===== config.mk =====
export PLATFORM = ihp-sg13g2
export DESIGN_NAME = cla_sub_seq
export DESIGN_NICKNAME = d
export VERILOG_FILES = /design/src/rtl/cla_pkg.sv /design/src/rtl/cla4_slice.sv /design/src/rtl/cla_sub_seq.sv
export SDC_FILE = /design/constraint.sdc
export NUM_CORES = 1
export LEC_CHECK = 0
export BUFFER_PORTS_ARGS = -buffer_cell sg13g2_buf_4
export CAP_MARGIN = 20
export CORE_MARGIN = 20
export CORE_UTILIZATION = 30
export CTS_CLUSTER_SIZE = 6
export DETAILED_ROUTE_END_ITERATION = 16
export GPL_TIMING_DRIVEN = 0
export PLACE_DENSITY_LB_ADDON = 0.08
export SLEW_MARGIN = 40
export SYNTH_ARGS = -nofsm -noshare
export SYNTH_HDL_FRONTEND = slang
export SYNTH_SLANG_ARGS = --single-unit

===== constraint.sdc =====
create_clock -name clk -period 1.4 [get_ports clk]
set_input_delay 0.14 -clock clk [delete_from_list [all_inputs] [get_ports clk]]
set_output_delay 0.14 -clock clk [all_outputs]
set_load 0.005 [all_outputs]

===== src/rtl/cla_pkg.sv =====
// cla_pkg: shared types and constants for the carry-lookahead subtractor datapath.
package cla_pkg;

    localparam int CLA_SLICE_W = 4;

    typedef enum logic [1:0] {
        IDLE,
        RUN,
        DONE
    } cla_sub_state_t;

endpackage


===== src/rtl/cla4_slice.sv =====
// cla4_slice: combinational 4-bit carry-lookahead adder in generate/propagate form.
module cla4_slice (
    input  logic [3:0] x,
    input  logic [3:0] y,
    input  logic       ci,
    output logic [3:0] s,
    output logic       co
);

    logic [3:0] g, p;
    logic       c1, c2, c3;

    assign g  = x & y;
    assign p  = x ^ y;
    // Every carry is flattened so no carry ripples through a previous one.
    assign c1 = g[0] | (p[0] & ci);
    assign c2 = g[1] | (p[1] & g[0]) | (p[1] & p[0] & ci);
    assign c3 = g[2] | (p[2] & g[1]) | (p[2] & p[1] & g[0]) | (p[2] & p[1] & p[0] & ci);
    assign co = g[3] | (p[3] & g[2]) | (p[3] & p[2] & g[1]) | (p[3] & p[2] & p[1] & g[0])
              | (p[3] & p[2] & p[1] & p[0] & ci);
    assign s  = p ^ {c3, c2, c1, ci};

endmodule


===== src/rtl/cla_sub_seq.sv =====
// cla_sub_seq: multi-cycle a - b - borrow_in, one 4-bit CLA slice per clock.
// Define CLA_SUB_OVF_EN to add the signed-overflow output ovf.
module cla_sub_seq
    import cla_pkg::*;
#(
    parameter int WIDTH = 16
) (
    input  logic             clk,
    input  logic             rst,
    input  logic             in_valid,
    output logic             in_ready,
    input  logic [WIDTH-1:0] a,
    input  logic [WIDTH-1:0] b,
    input  logic             borrow_in,
    output logic             out_valid,
    input  logic             out_ready,
    output logic [WIDTH-1:0] diff,
    output logic             borrow_out
`ifdef CLA_SUB_OVF_EN
    ,
    output logic             ovf
`endif
);

    localparam int N  = WIDTH / CLA_SLICE_W;
    localparam int CW = (N > 1) ? $clog2(N) : 1;

    cla_sub_state_t   state_q, state_d;
    logic [CW-1:0]    k_q, k_d;
    logic [WIDTH-1:0] a_q, a_d, nb_q, nb_d, diff_q, diff_d;
    logic             carry_q, carry_d, bout_q, bout_d;
    logic [CW+1:0]    base;
    logic [3:0]       s;
    logic             co, last;
`ifdef CLA_SUB_OVF_EN
    logic             ovf_q, ovf_d;
`endif

    assign base = {k_q, 2'b00};
    assign last = k_q == CW'(N - 1);

    // Subtraction runs as a + ~b + ~borrow_in through the adder slice.
    cla4_slice u_slice (
        .x  (a_q[base +: CLA_SLICE_W]),
        .y  (nb_q[base +: CLA_SLICE_W]),
        .ci (carry_q),
        .s  (s),
        .co (co)
    );

    always_comb begin
        state_d = state_q;
        k_d     = k_q;
        a_d     = a_q;
        nb_d    = nb_q;
        diff_d  = diff_q;
        carry_d = carry_q;
        bout_d  = bout_q;
`ifdef CLA_SUB_OVF_EN
        ovf_d   = ovf_q;
`endif
        case (state_q)
            IDLE: if (in_valid) begin
                state_d = RUN;
                a_d     = a;
                nb_d    = ~b;
                carry_d = ~borrow_in;
                k_d     = '0;
            end
            RUN: begin
                diff_d[base +: CLA_SLICE_W] = s;
                carry_d = co;
                k_d     = last ? k_q : k_q + 1'b1;
                if (last) begin
                    state_d = DONE;
                    bout_d  = ~co;
`ifdef CLA_SUB_OVF_EN
                    ovf_d   = (a_q[WIDTH-1] ^ ~nb_q[WIDTH-1]) & (a_q[WIDTH-1] ^ s[3]);
`endif
                end
            end
            DONE:    state_d = out_ready ? IDLE : DONE;
            default: state_d = IDLE;
        endcase
    end

    always_ff @(posedge clk or posedge rst) begin
        if (rst) begin
            state_q <= IDLE;
            k_q     <= '0;
            a_q     <= '0;
            nb_q    <= '0;
            diff_q  <= '0;
            carry_q <= 1'b0;
            bout_q  <= 1'b0;
`ifdef CLA_SUB_OVF_EN
            ovf_q   <= 1'b0;
`endif
        end else begin
            state_q <= state_d;
            k_q     <= k_d;
            a_q     <= a_d;
            nb_q    <= nb_d;
            diff_q  <= diff_d;
            carry_q <= carry_d;
            bout_q  <= bout_d;
`ifdef CLA_SUB_OVF_EN
            ovf_q   <= ovf_d;
`endif
        end
    end

    assign in_ready   = state_q == IDLE;
    assign out_valid  = state_q == DONE;
    assign diff       = diff_q;
    assign borrow_out = bout_q;
`ifdef CLA_SUB_OVF_EN
    assign ovf        = ovf_q;
`endif

endmodule


Word-level counts from Yosys, hierarchy flattened
Index checks and enable logic that the tools add are counted.
{ "op_classes": {"reduce_logical": 7, "add_sub_neg": 2, "muxes": 10, "bitwise_logic": 32, "shifts": 4, "n_eq_ne": 6} }
{ "op_table": {"columns": ["operator", "count"], "rows": [
  ["$shiftx A16 B5 Y4", 2],
  ["$and A1 B1 Y1", 16],
  ["$bwmux W16", 1],
  ["$not A16 Y16", 1],
  ["$shift A4 B6 Y16 const A", 1],
  ["$shiftx A4 B6 Y16", 1],
  ["$mux W2", 5],
  ["$or A1 B1 Y1", 10],
  ["$reduce_and A2 Y1", 4],
  ["$xor A4 B4 Y4", 2],
  ["$ne A2 B2 Y1 const B", 3],
  ["$neg A4 Y6", 1],
  ["$pmux W2 S3", 1],
  ["$and A4 B4 Y4", 1],
  ["$eq A2 B2 Y1 const B", 2],
  ["$pmux W2 S2", 1],
  ["$reduce_and A3 Y1", 1],
  ["$add A2 B1 Y2 const B", 1],
  ["$eq A2 B1 Y1 const B", 1],
  ["$logic_not A2 Y1", 1],
  ["$not A1 Y1", 2],
  ["$pmux W1 S2", 1],
  ["$reduce_bool A2 Y1", 1],
  ["$mux W1", 1]
]} }
{ "word_totals": {"output_inout_bits": 19, "elab_cells": 68, "input_bits": 37, "reg_bits": 54} }

Logic depth before layout (Yosys ltp)
Gate-level depths: netlist of the first run.
{ "logic_depth": {"word_depth": 9, "ltp_mapped": 7, "depth_no_buf": 5} }

Hierarchy
From an unflattened synthesis of the first run, not the netlist that was laid out.
{ "hier_totals": {"cells_unflattened": 191, "area_unflattened_um2": 4497.8} }
{ "by_module_without_submodules": {"columns": ["mod", "n_inst", "area_each_um2", "cells_per_inst"], "rows": [
  ["cla_sub_seq", 1, 4258.4, 169],
  ["cla4_slice", 1, 239.5, 22]
]} }

Worst setup path after synthesis of the first run
OpenSTA, ideal clock, no wires.
{ "synth_path": {"path_kind": "register -> register", "start": "register k_q[0]", "end": "register diff_q[3], in the netlist diff[3]", "n_path_buf": 1, "path_slack_ns": 0.173, "setup_time_ns": 0.132, "period_less_slack_ns": 1.227, "path_stages_with_launch": 7, "arrival_ns": 1.095, "t_required_ns": 1.268, "cell_sequence": "dfrbpq_1 -> buf_16 -> mux4_1 -> o21ai_1 -> a21oi_1 -> o21ai_1 -> nand4_1"} }
{ "synth_via": {"elab_chain_len": 9} }
{ "synth_rtl": {"columns": ["element", "line_no", "rtl"], "rows": [
  ["start: declaration", "cla_sub_seq.sv:29", "logic [CW-1:0] k_q, k_d;"],
  ["start signal: assignment", "cla_sub_seq.sv:101", "k_q <= k_d;"],
  ["$shiftx A16 B5 Y4, on equally long branches", "cla_sub_seq.sv:44, cla_sub_seq.sv:45", null],
  ["$xor A4 B4 Y4 / $and A4 B4 Y4 (equally long branches)", "cla4_slice.sv:14, cla4_slice.sv:13", null],
  ["$and A1 B1 Y1", "cla4_slice.sv:18", "assign c3 = g[2] | (p[2] & g[1]) | (p[2] & p[1] & g[0]) | (p[2] & p[1] & p[0] & ci);"],
  ["$or A1 B1 Y1 / $and A1 B1 Y1 (equally long branches) (2 in a row)", "cla4_slice.sv:18", null],
  ["$or A1 B1 Y1", "cla4_slice.sv:18", null],
  ["$xor A4 B4 Y4", "cla4_slice.sv:21", "assign s = p ^ {c3, c2, c1, ci};"],
  ["$shiftx A4 B6 Y16", "cla_sub_seq.sv:71", "diff_d[base +: CLA_SLICE_W] = s;"],
  ["$bwmux W16 *", "cla_sub_seq.sv:71", null],
  ["end signal: assignment", "cla_sub_seq.sv:104", "diff_q <= diff_d;"],
  ["end: declaration", "cla_sub_seq.sv:30", "logic [WIDTH-1:0] a_q, a_d, nb_q, nb_d, diff_q, diff_d;"]
]} }
Mark *: on every way between the ends. The rest lies on a longest branch, timed or not.
A chain may end at the register's enable or synchronous reset.

Worst setup path in the final report of the first run
{ "layout_path": {"start": "register k_q[0]", "end": "register diff_q[14], in the netlist diff[14]"} }
Same word-level chain as after synthesis.

==> flow_summary.rst, run 1 <==
.. list-table::
   :header-rows: 1

   * - Metric
     - Value
   * - Max Cap Viol
     - 0
   * - HPWL reported at the end of detailed placement
     - 7.26 mm
   * - Slew at the pin with the worst max-slew slack
     - 471 ps
   * - Sink Count
     - 54
   * - Largest fanout of any net on the critical path
     - 7
   * - Required time of the worst setup path
     - 1520 ps
   * - Final setup violating endpoints
     - 0
   * - Hold-fix buffer count after cts
     - 0
   * - Data arrival time at the worst-slack endpoint
     - 1480 ps
   * - Tap cell count
     - 0
   * - Clock buffer count from CTS
     - 9
   * - Global routing usage summed across all routing layers
     - 0.0491
   * - Final count of hold timing violations
     - 0
   * - Placed Instance Area
     - 0.00559 mm²
   * - Placement Rows
     - 32
   * - Maximum number of pins on one net before global-route repair
     - 9
   * - Number of antenna violations at the first check in global routing
     - 0
   * - Post-detailed-route DRC marker count
     - 0
   * - Initial Util
     - 0.310
   * - Total non-filler cell area in the finished layout
     - 0.00604 mm²
   * - Routed via count divided by cell count
     - 5.99
   * - Core area
     - 0.0150 mm²
   * - Root Driver
     - sg13g2_buf_4
   * - Post-detailed-route count of antenna-violating nets
     - 0
   * - Number of buffers added on ports
     - 55
   * - Setup repair after global routing missed its margin
     - yes
   * - Startpoint type of the worst setup path
     - register
   * - Final Max Tran Viols
     - 0
   * - Maximum achievable frequency
     - 0.733 GHz
   * - GPL Wtd Cong
     - 0.503
   * - Tightest slew margin relative to the limit
     - 0.812
   * - Distinct cell type count of the synthesized netlist
     - 27
   * - Run status
     - finished clean
   * - Multi-input logic area
     - 0.00187 mm²
   * - Number of antenna diodes
     - 0
   * - Number of search-and-repair iterations in the first detailed-routing pass
     - 4
   * - Fin crit period
     - 1360 ps
   * - Total negative slack
     - 0 ps
   * - Via count
     - 1918
   * - Area of the mapped netlist
     - 0.00464 mm²
   * - Cell Count, Final, Fillers Out
     - 320
   * - Average size of a mapped cell
     - 21.7 µm²
   * - Total congestion overflow
     - 0
   * - Flip-flop and latch count after synthesis
     - 54
   * - First-pass GRT wire length
     - 14.1 mm
   * - Leading register cell type out of synthesis
     - sg13g2_dfrbpq_1
   * - Via count of the first global-routing pass
     - 2041
   * - Total number of H-tree levels
     - 3
   * - Clock insertion delay at the later pin of the skew report
     - 230 ps
   * - Starting DRT DRC Count
     - 75
   * - Kind of critical path
     - register to register
   * - Final cycle utilization of the critical path
     - 0.974
   * - Largest buffer count on any clock path
     - 2
   * - Wire length after detailed routing
     - 9.58 mm
   * - Sequential element share of the synthesized area
     - 0.570
   * - Clock Skew
     - 5.37 ps
   * - End-of-flow core utilization
     - 0.403
   * - Layout area overhead
     - 30.1%
   * - Max-fanout violation count
     - 0
   * - Yosys warning count
     - 1
   * - Die Span X
     - 164 µm
   * - Full die area
     - 0.0270 mm²
   * - Fraction of layout cells with a size suffix above 1
     - 0.291
   * - Instance count of the mapped netlist
     - 214
   * - Routed length per placed instance
     - 29.9 µm
   * - Final Net Count
     - 357
   * - Cell total after placement
     - 289
   * - CTS tree
     - built
   * - Classification of the worst-slack hold path
     - primary input to register
   * - Clock Pin Slew Worst Setup and Hold Paths
     - 50 ps
   * - Post-Syn Nets
     - 251
   * - Number of filler instances in the final layout
     - 925
   * - Die Y
     - 164 µm
   * - Top-level port count
     - 56
   * - Total area of sequential cells
     - 0.00265 mm²
   * - Crit path capture type
     - register
-- worst max-delay path, stage by stage, from the launching register on --
cell	delay, ps
sg13g2_dfrbpq_2	210
sg13g2_buf_16	90
sg13g2_buf_16	70
sg13g2_buf_2	70
sg13g2_mux4_1	220
sg13g2_buf_2	100
sg13g2_buf_8	80
sg13g2_xnor2_1	90
sg13g2_xnor2_1	100
sg13g2_buf_2	100
sg13g2_mux2_1	110
-- area by class of cell --
type / instances / area share
Clock inverter: 2 / 0.00180
Clock buffer: 9 / 0.0216
Multi-Input combinational cell: 145 / 0.309
Timing Repair Buffer: 95 / 0.198
Inverter: 3 / 0.00300
Buffer: 12 / 0.0285
Sequential cell: 54 / 0.438
-- path summary, 6_finish.rpt --
path                       startpoint  endpoint  slack, ps  cells after the start
setup / recovery               k_q[0]  diff[14]         40                     10
hold / removal                   b[8]   nb_q[8]         50                      2
setup reg to reg               k_q[0]  diff[14]         40                     10
hold reg to reg               nb_q[7]   nb_q[7]        290                      2
max in group asynchronous         rst   nb_q[5]        550                      5
min in group asynchronous         rst    a_q[6]        270                      3
-- cells in the mapped netlist, types with 2 or more instances --
library cell / n / area [µm²]
sg13g2_dfrbpq_1: 54 / 2650
sg13g2_mux2_1: 30 / 544
sg13g2_nand2_1: 24 / 174
sg13g2_o21ai_1: 22 / 200
sg13g2_nor2_1: 14 / 102
sg13g2_a22oi_1: 10 / 108
sg13g2_buf_1: 8 / 58.1
sg13g2_mux4_1: 8 / 305
sg13g2_nand3_1: 6 / 54.4
sg13g2_xnor2_1: 6 / 87.1
sg13g2_nor3_1: 5 / 45.4
sg13g2_inv_1: 3 / 16.3
sg13g2_nand3b_1: 3 / 38.1
sg13g2_nand4_1: 3 / 32.7
sg13g2_nor2b_1: 3 / 27.2
sg13g2_a21oi_1: 2 / 18.1
sg13g2_buf_2: 2 / 18.1
sg13g2_nand2b_1: 2 / 18.1
-- metrics by stage --
stage,worst slack [ps],hold slack [ps]
finish,36.2,51.6
global route,-51.9,17.8
CTS,1.76,33.7
detailed placement,-276,277
global placement,-398,271
floorplan,106,221
-- what timing repair did --
action / CTS / global route
setup endpoints to repair: 23 / 21
pin swaps: 3 / 11
resized for setup: 12 / 19
setup buffers: 8 / 12
-- cells in the final DEF, fill, tap and decap left out, types with 2 or more instances in the layout --
cell type and instances:
sg13g2_buf_4 66, sg13g2_dfrbpq_1 53, sg13g2_buf_1 34, sg13g2_mux2_1 30, sg13g2_nand2_1 23, sg13g2_o21ai_1 22, sg13g2_nor2_1 11, sg13g2_buf_2 10
sg13g2_a22oi_1 10, sg13g2_mux4_1 8, sg13g2_nand3_1 6, sg13g2_xnor2_1 6, sg13g2_nor3_1 5, sg13g2_nor2_2 4, sg13g2_inv_1 4, sg13g2_buf_16 3
sg13g2_a21oi_2 3, sg13g2_nand4_1 3, sg13g2_nor2b_1 3, sg13g2_nand3b_1 3, sg13g2_buf_8 3, sg13g2_nand2b_1 2
-- cell families (layout without fill, tap and decap cells) --
kind of cell,count (synthesis),count (layout),share of synthesized area
compound gates,36,36,0.0761
xor+xnor,7,7,0.0219
buf+inv,15,121,0.0348
flops,54,54,0.570
mux,38,38,0.183
simple gates,64,64,0.115
-- metal layers --
layer / share of wire / wire [µm] / global-route usage / up-vias
Metal2: 0.51 / 4890 / 0.118 / 861
Metal1: - / - / - / 1031
Metal4: 0.015 / 140 / 0 / 0
Metal5: 0 / 0 / 0 / -
Metal3: 0.48 / 4550 / 0.0826 / 26
-- flip-flops by register name, indices dropped and copies added, names as in the netlist --
register / cells
nb_q: 16
k_q: 2
carry_q: 1
a_q: 16
state_q: 2
diff: 16
borrow_out: 1
Power of run 1 is not shown: default switching activity piles up to over one toggle a cycle in this logic, so the estimate is an artifact.
==> inputs of run 2 (changes only) <==
Settings changed: CORE_ASPECT_RATIO set to 2, CORE_MARGIN 20 to unset.
==> run 2 against run 1 <==
- via count up 2.2%
- flip-flop and latch count unchanged
- non-clock buffer count fell by 6
- largest cell class unchanged
- worst setup slack improved by 30 ps
- sequential share of layout area decreased by 0.22 points
- global-route usage up 0.73 points
- first-iteration DRC count increased by 13%
- final cell count is 1.9% lower
- clock skew down 2.7 ps
- clock-buffer cell count is the same
- cell area grew 0.51%
- hold slack improved by 57 ps
==> flow_summary.rst, run 2 (synthesis results as in run 1) <==
.. list-table::
   :header-rows: 1

   * - Metric
     - Value
   * - Sink Count
     - 54 (unchanged)
   * - Starting DRT DRC Count
     - 85 (+13%)
   * - Core area
     - 0.0152 mm² (+1.4%)
   * - Final hold slack
     - 109 ps (+57.3 ps)
   * - Maximum achievable frequency
     - 0.750 GHz (+2.3%)
   * - Top-level port count
     - 56 (unchanged)
   * - Kind of critical path
     - register to register
   * - Routed length per placed instance
     - 32.8 µm (+9.5%)
   * - Final cycle utilization of the critical path
     - 0.952 (-0.0217)
   * - Initial Util
     - 0.306 (-0.00430)
   * - Run status
     - finished clean
   * - Slew at the pin with the worst max-slew slack
     - 476 ps (+4.79 ps)
   * - HPWL reported at the end of detailed placement
     - 8.28 mm (+14%)
   * - Data arrival time at the worst-slack endpoint
     - 1390 ps (-90 ps)
   * - Fraction of layout cells with a size suffix above 1
     - 0.283 (-0.00719)
   * - Final count of hold timing violations
     - 0 (unchanged)
   * - Number of search-and-repair iterations in the first detailed-routing pass
     - 4 (unchanged)
   * - Clock insertion delay at the later pin of the skew report
     - 180 ps (-50 ps)
   * - Global routing usage summed across all routing layers
     - 0.0564 (+0.00727)
   * - Layout area overhead
     - 30.8%
   * - GPL Wtd Cong
     - 0.500 (-0.70%)
   * - Metal3 global-route usage
     - 0.0743 (-0.00832)
   * - GR Layer Usage Metal2
     - 0.163 (+0.0453)
   * - Routed via count divided by cell count
     - 6.25 (+4.2%)
   * - Metal4 Use GR
     - 0 (unchanged)
   * - Tightest slew margin relative to the limit
     - 0.810 (-0.00191)
   * - Critical Path, Cell by Cell
     - buf_16 > buf_16 > buf_16 > mux4_1 > buf_2 > buf_1 > or2_1 > nor2_1 > a22oi_1 > nand3_1
   * - Number of antenna violations at the first check in global routing
     - 0 (unchanged)
   * - Largest buffer count on any clock path
     - 2 (unchanged)
   * - Clock buffer count from CTS
     - 9 (unchanged)
   * - Number of buffers added on ports
     - 55 (unchanged)
   * - First-pass GRT wire length
     - 15.3 mm (+8.2%)
   * - Fin crit period
     - 1330 ps (-30.4 ps)
   * - Classification of the worst-slack hold path
     - primary input to register
   * - Total congestion overflow
     - 0 (unchanged)
   * - Largest fanout of any net on the critical path
     - 7 (unchanged)
   * - Clock Pin Slew Worst Setup and Hold Paths
     - 30 ps (-20 ps)
   * - Final Max Tran Viols
     - 0 (unchanged)
   * - Most common cell after layout, fill and taps aside
     - sg13g2_buf_4
   * - Post-detailed-route DRC marker count
     - 0 (unchanged)
   * - Startpoint type of the worst setup path
     - register
   * - Commonest cells after routing, fill and taps aside
     - 57 x sg13g2_buf_4, 53 x sg13g2_dfrbpq_1, 31 x sg13g2_buf_1, 30 x sg13g2_mux2_1, 23 x sg13g2_nand2_1
   * - Final setup violating endpoints
     - 0 (unchanged)
   * - Via count of the first global-routing pass
     - 2070 (+1.4%)
   * - Tap cell count
     - 0 (unchanged)
   * - Full die area
     - 0.0259 mm² (-4.0%)
   * - Clock Skew
     - 2.71 ps (-2.66 ps)
   * - Hold Startpoint
     - b[15]
   * - Cell Count, Final, Fillers Out
     - 314 (-1.9%)
   * - Crit path capture type
     - register
   * - Total negative slack
     - 0 ps (unchanged)
   * - Die Span X
     - 123 µm (-25%)
   * - Wire length after detailed routing
     - 10.3 mm (+7.5%)
   * - Final Net Count
     - 351 (-1.7%)
   * - Max Cap Viol
     - 0 (unchanged)
   * - Die Y
     - 211 µm (+28%)
   * - Flop2flop setup slack
     - 70 ps (+30 ps)
   * - Number of antenna diodes
     - 0 (unchanged)
   * - End-of-flow core utilization
     - 0.400 (-0.00356)
   * - Root Driver
     - sg13g2_buf_8
   * - Total number of H-tree levels
     - 3 (unchanged)
   * - Routing layer with the top usage in global route
     - Metal2
   * - Maximum number of pins on one net before global-route repair
     - 9 (unchanged)
   * - Cell total after placement
     - 289 (unchanged)
   * - R2R Path Start
     - k_q[0]
   * - Start point of the critical path
     - k_q[0]
   * - Critical Path Slowest Stage Cell
     - sg13g2_mux4_1
   * - Most common cell on crit path
     - sg13g2_buf_16
   * - Placement Rows
     - 46 (+44%)
   * - Required time of the worst setup path
     - 1460 ps (-60 ps)
   * - Via count
     - 1961 (+2.2%)
   * - CTS tree
     - built
   * - Longest individual stage delay on the worst path
     - 260 ps (+40 ps)
   * - Post-detailed-route count of antenna-violating nets
     - 0 (unchanged)
   * - Max-fanout violation count
     - 0 (unchanged)
[run 2: cell count changes in the layout (fill, tap and decap cells not counted), moves of 3 or more]
cell          before  now
sg13g2_buf_1      34   31
sg13g2_buf_2      10    7
sg13g2_buf_4      66   57
sg13g2_buf_8       3   12
[run 2: final timing paths]
check / end / cells after the start
setup / recovery: diff[7] / 10
hold / removal: nb_q[15] / 2
setup reg to reg: diff[7] / 10
hold reg to reg: nb_q[0] / 2
max in group asynchronous: a_q[14] / 6
min in group asynchronous: diff[3] / 4
[run 2: routing by layer]
layer,up-vias,routed length [µm],share of wire
Metal5,-,0,0
Metal3,25,3840,0.37
Metal4,0,182,0.018
Metal1,1021,-,-
Metal2,915,6270,0.61
[run 2: final cells by class]
class	instances	area [µm²]
fill	971	9120
sequential	54	2650
clock buffer	9	212
timing repair buffer	89	1120
buffer	12	198
inverter	3	16.3
clock inverter	2	10.9
multi-input combinational	145	1870
[run 2: worst max-delay path, delay by kind of cell, from the launching register on]
kind,cells,cell delay [ps]
buf+inv,5,400
simple gates,3,280
mux,1,260
flops,1,200
compound gates,1,80
[run 2: repair_timing]
item                                    4_1_cts  5_1_grt
hold buffers                                  0        0
resized for setup                            14       15
pin swaps                                     3        5
endpoints found under the setup margin       23       21
cloned                                        0        0
setup buffers                                 6        8
[run 2: through the flow]
step	setup WS [ps]	area [µm²]
6_report	66.6	6070
5_1_grt	-0.926	6070
4_1_cts	2.01	5910
3_5_place_dp	-293	5590
3_3_place_gp	-371	5440
2_1_floorplan	106	4640
Power of run 2 is left out for the same reason.
==> inputs of run 3 (changes only) <==
Settings changed: SYNTH_HIERARCHICAL set to 1.
==> run 3 against run 2 <==
- the flow now finishes with violations (negative setup slack)
- synthesized cell count decreased by 11%
- clock-buffer cell count unchanged
- utilization increased by 0.61 points
- area after synthesis decreased by 3.2%
- critical path depth unchanged
- via count decreased by 11%
- fmax decreased by 11%
- final cell count decreased by 5.4%
- routed wire length decreased by 9.6%
- critical path type unchanged
- largest cell class unchanged
==> flow_summary.rst, run 3 <==
.. list-table::
   :header-rows: 1

   * - Metric
     - Value
   * - Flip-flop and latch count after synthesis
     - 54 (unchanged)
   * - Sequential element share of the synthesized area
     - 0.588 (+0.0186)
   * - Number of antenna diodes
     - 0 (unchanged)
   * - Core area
     - 0.0146 mm² (-3.8%)
   * - Classification of the worst-slack hold path
     - primary input to register
   * - Capturing point of the worst reg2reg path
     - diff[11]
   * - Final cycle utilization of the critical path
     - 1.07 (+0.116)
   * - Start point of the critical path
     - k_q[0]
   * - Final Net Count
     - 334 (-4.8%)
   * - Run status
     - finished, violations left
   * - Cell Count, Final, Fillers Out
     - 297 (-5.4%)
   * - Average size of a mapped cell
     - 23.5 µm² (+8.5%)
   * - Clock Pin Slew Worst Setup and Hold Paths
     - 30 ps (about the same)
   * - Critical Path, Cell by Cell
     - buf_16 > mux4_1 > o21ai_1 > a21oi_2 > buf_1 > nand2_1 > nand2_1 > xnor2_1 > buf_2 > mux2_1
   * - Slew at the pin with the worst max-slew slack
     - 250 ps (-226 ps)
   * - Number of antenna violations at the first check in global routing
     - 0 (unchanged)
   * - Violated checks
     - negative setup slack
   * - Initial Util
     - 0.308 (+0.00198)
   * - Fraction of synthesized area in multiplexers
     - 0.201 (+0.0181)
   * - Synth top area cells
     - sg13g2_dfrbpq_1 59%, sg13g2_mux2_1 13%, sg13g2_o21ai_1 7.3%, sg13g2_mux4_1 6.8%, sg13g2_xnor2_1 2.6%
   * - End-of-flow core utilization
     - 0.406 (+0.00606)
   * - Die Y
     - 208 µm (-1.3%)
   * - Yosys warning count
     - 4 (+3)
   * - Fraction of synthesized cell area taken by the top area cell type
     - 0.588 (+0.0186)
   * - Data arrival time at the worst-slack endpoint
     - 1560 ps (+170 ps)
   * - Post-Syn Nets
     - 228 (-9.2%)
   * - Cell total after placement
     - 264 (-8.7%)
   * - Compound-Gate Fraction of Synth Area
     - 0.0887 (+0.0126)
   * - Largest buffer count on any clock path
     - 2 (unchanged)
   * - Clock Skew
     - 2.66 ps (-0.0585 ps)
   * - Largest fanout of any net on the critical path
     - 4 (-3)
   * - Full die area
     - 0.0253 mm² (-2.5%)
   * - GPL Wtd Cong
     - 0.491 (-1.7%)
   * - Maximum achievable frequency
     - 0.669 GHz (-11%)
   * - Root Driver
     - sg13g2_buf_8
   * - Clock buffer count from CTS
     - 9 (unchanged)
   * - Routed via count divided by cell count
     - 5.85 (-6.3%)
   * - First-pass GRT wire length
     - 14.2 mm (-7.3%)
   * - R2R Path Start
     - k_q[0]
   * - Via count of the first global-routing pass
     - 1929 (-6.8%)
   * - Largest family of logic cells by synthesized area
     - multiplexers
   * - Max Cap Viol
     - 0 (unchanged)
   * - Sink Count
     - 54 (unchanged)
   * - Required time of the worst setup path
     - 1460 ps (about the same)
   * - Tap cell count
     - 0 (unchanged)
   * - Final count of hold timing violations
     - 0 (unchanged)
   * - Longest individual stage delay on the worst path
     - 250 ps (about the same)
   * - Number of buffers added on ports
     - 55 (unchanged)
   * - Tightest slew margin relative to the limit
     - 0.900 (+0.0900)
   * - Most common cell after layout, fill and taps aside
     - sg13g2_buf_4
   * - Least setup slack across all paths after layout
     - -95.7 ps (-162 ps)
   * - Final Max Tran Viols
     - 0 (unchanged)
   * - Final setup violating endpoints
     - 10 (+10)
   * - Number of filler instances in the final layout
     - 917 (-5.6%)
   * - Global routing usage summed across all routing layers
     - 0.0543 (-0.00207)
   * - Post-detailed-route DRC marker count
     - 0 (unchanged)
   * - HPWL reported at the end of detailed placement
     - 7.27 mm (-12%)
   * - Max-fanout violation count
     - 0 (unchanged)
   * - Wire length after detailed routing
     - 9.30 mm (-9.6%)
   * - Number of search-and-repair iterations in the first detailed-routing pass
     - 4 (unchanged)
   * - Critical Path Slowest Stage Cell
     - sg13g2_mux4_1
   * - Worst Setup EP
     - diff[11]
   * - Fin crit period
     - 1500 ps (+162 ps)
   * - Total area of sequential cells
     - 0.00265 mm² (about the same)
   * - Area of the mapped netlist
     - 0.00450 mm² (-3.2%)
   * - Top-level port count
     - 56 (unchanged)
   * - Fraction of layout cells with a size suffix above 1
     - 0.306 (+0.0230)
   * - Starting DRT DRC Count
     - 94 (+11%)
   * - Synth top cells by count
     - 54 x sg13g2_dfrbpq_1, 36 x sg13g2_o21ai_1, 33 x sg13g2_mux2_1
   * - Post-detailed-route count of antenna-violating nets
     - 0 (unchanged)
   * - Routed length per placed instance
     - 31.3 µm (-4.5%)
   * - Placement Rows
     - 45 (-2.2%)
   * - Commonest cells after routing, fill and taps aside
     - 59 x sg13g2_buf_4, 52 x sg13g2_dfrbpq_1, 36 x sg13g2_o21ai_1, 34 x sg13g2_buf_1, 33 x sg13g2_mux2_1
   * - Simple-gate share of the synthesized area
     - 0.0637 (-0.0511)
   * - Leading register cell type out of synthesis
     - sg13g2_dfrbpq_1
   * - Synth area leader
     - sg13g2_dfrbpq_1
   * - Instance count of the mapped netlist
     - 191 (-11%)
   * - Layout area overhead
     - 31.9%
   * - Logic depth of the worst register-to-register path
     - 10 (unchanged)
   * - Multi-input logic area
     - 0.00171 mm² (-8.4%)
   * - Flop2flop setup slack
     - -100 ps (-160 ps)
   * - Maximum number of pins on one net before global-route repair
     - 9 (unchanged)
   * - Crit path capture type
     - register
   * - Total number of H-tree levels
     - 3 (unchanged)
   * - Clock insertion delay at the later pin of the skew report
     - 180 ps (about the same)
   * - Distinct cell type count of the synthesized netlist
     - 25 (-7.4%)
   * - CTS tree
     - built
   * - Via count
     - 1738 (-11%)
   * - Die Span X
     - 122 µm (-1.1%)
   * - Kind of critical path
     - register to register
   * - Most common cell on crit path
     - sg13g2_nand2_1
   * - Startpoint type of the worst setup path
     - register
   * - Most frequent cell after synthesis
     - sg13g2_dfrbpq_1
   * - Total congestion overflow
     - 0 (unchanged)
   * - Final hold slack
     - 107 ps (-1.49 ps)
   * - Setup repair after global routing missed its margin
     - yes
   * - Xor and xnor fraction of the mapped netlist area
     - 0.0258 (+0.00394)
## run 3: changes by cell type after synthesis, moves of 4 or more
cell,delta
sg13g2_o21ai_1,+14
sg13g2_nor2_1,-9
sg13g2_nor3_1,-4
sg13g2_nand2_1,-16
sg13g2_a22oi_1,-8
sg13g2_buf_1,-5
sg13g2_nand3_1,-5
## run 3: routing by layer
metal   vias to the layer above  global-route usage  routed length [µm]
Metal3                       20              0.0782                3730
Metal5                        -                   0                   0
Metal1                      947                   -                   -
Metal2                      771               0.146                5440
Metal4                        0                   0                 129
## run 3: cell families (layout without fill, tap and decap cells)
logic type      count (synthesis)  after routing
flops                          54             54
compound gates                 43             43
mux                            41             41
simple gates                   30             30
buf+inv                        15            121
xor+xnor                        8              8
## run 3: final cells by class
class                           instances  share of cell area
Inverter                                4             0.00367
Sequential cell                        54               0.446
Buffer                                 10              0.0220
Timing Repair Buffer                   96               0.202
Clock inverter                          2             0.00183
Clock buffer                            9              0.0358
Multi-Input combinational cell        122               0.288
## run 3: metrics by stage
step / instance area [µm²] / setup TNS, ps / setup slack, ps
2_1_floorplan: 4510 / 0 / 3.24
3_3_place_gp: 5310 / -20680 / -364
3_5_place_dp: 5440 / -7790 / -574
4_1_cts: 5860 / -487 / -87.5
5_1_grt: 5930 / -1250 / -175
6_report: 5930 / -540 / -95.7
## run 3: timing repair
action                                  CTS  global route
setup buffers                            15             8
pin swaps                                 8             6
hold buffers                              0             0
endpoints found under the setup margin   18            34
gates resized for setup                   9             6
## run 3: worst min-delay path by stage
stage | start | endpoint | slack [ps] | cells past startpoint
2_1_floorplan | b[4] | nb_q[4] | 220 | 1
3_3_place_gp | nb_q[14] | nb_q[14] | 280 | 2
3_5_place_dp | nb_q[1] | nb_q[1] | 290 | 2
4_1_cts | b[9] | nb_q[9] | 100 | 2
5_1_grt | b[9] | nb_q[9] | 90 | 2
6_report | b[7] | nb_q[7] | 110 | 2
## run 3: worst max-delay path, delay by kind of cell, from the launching register on
kind                   cells  cell delay [ps]
XOR/XNOR                   1              100
flip-flops                 1              240
AO/OA/AOI/OAI              2              280
AND/OR/NAND/NOR            2              110
buffers and inverters      3              290
multiplexers               2              360
Power of run 3 is left out for the same reason.
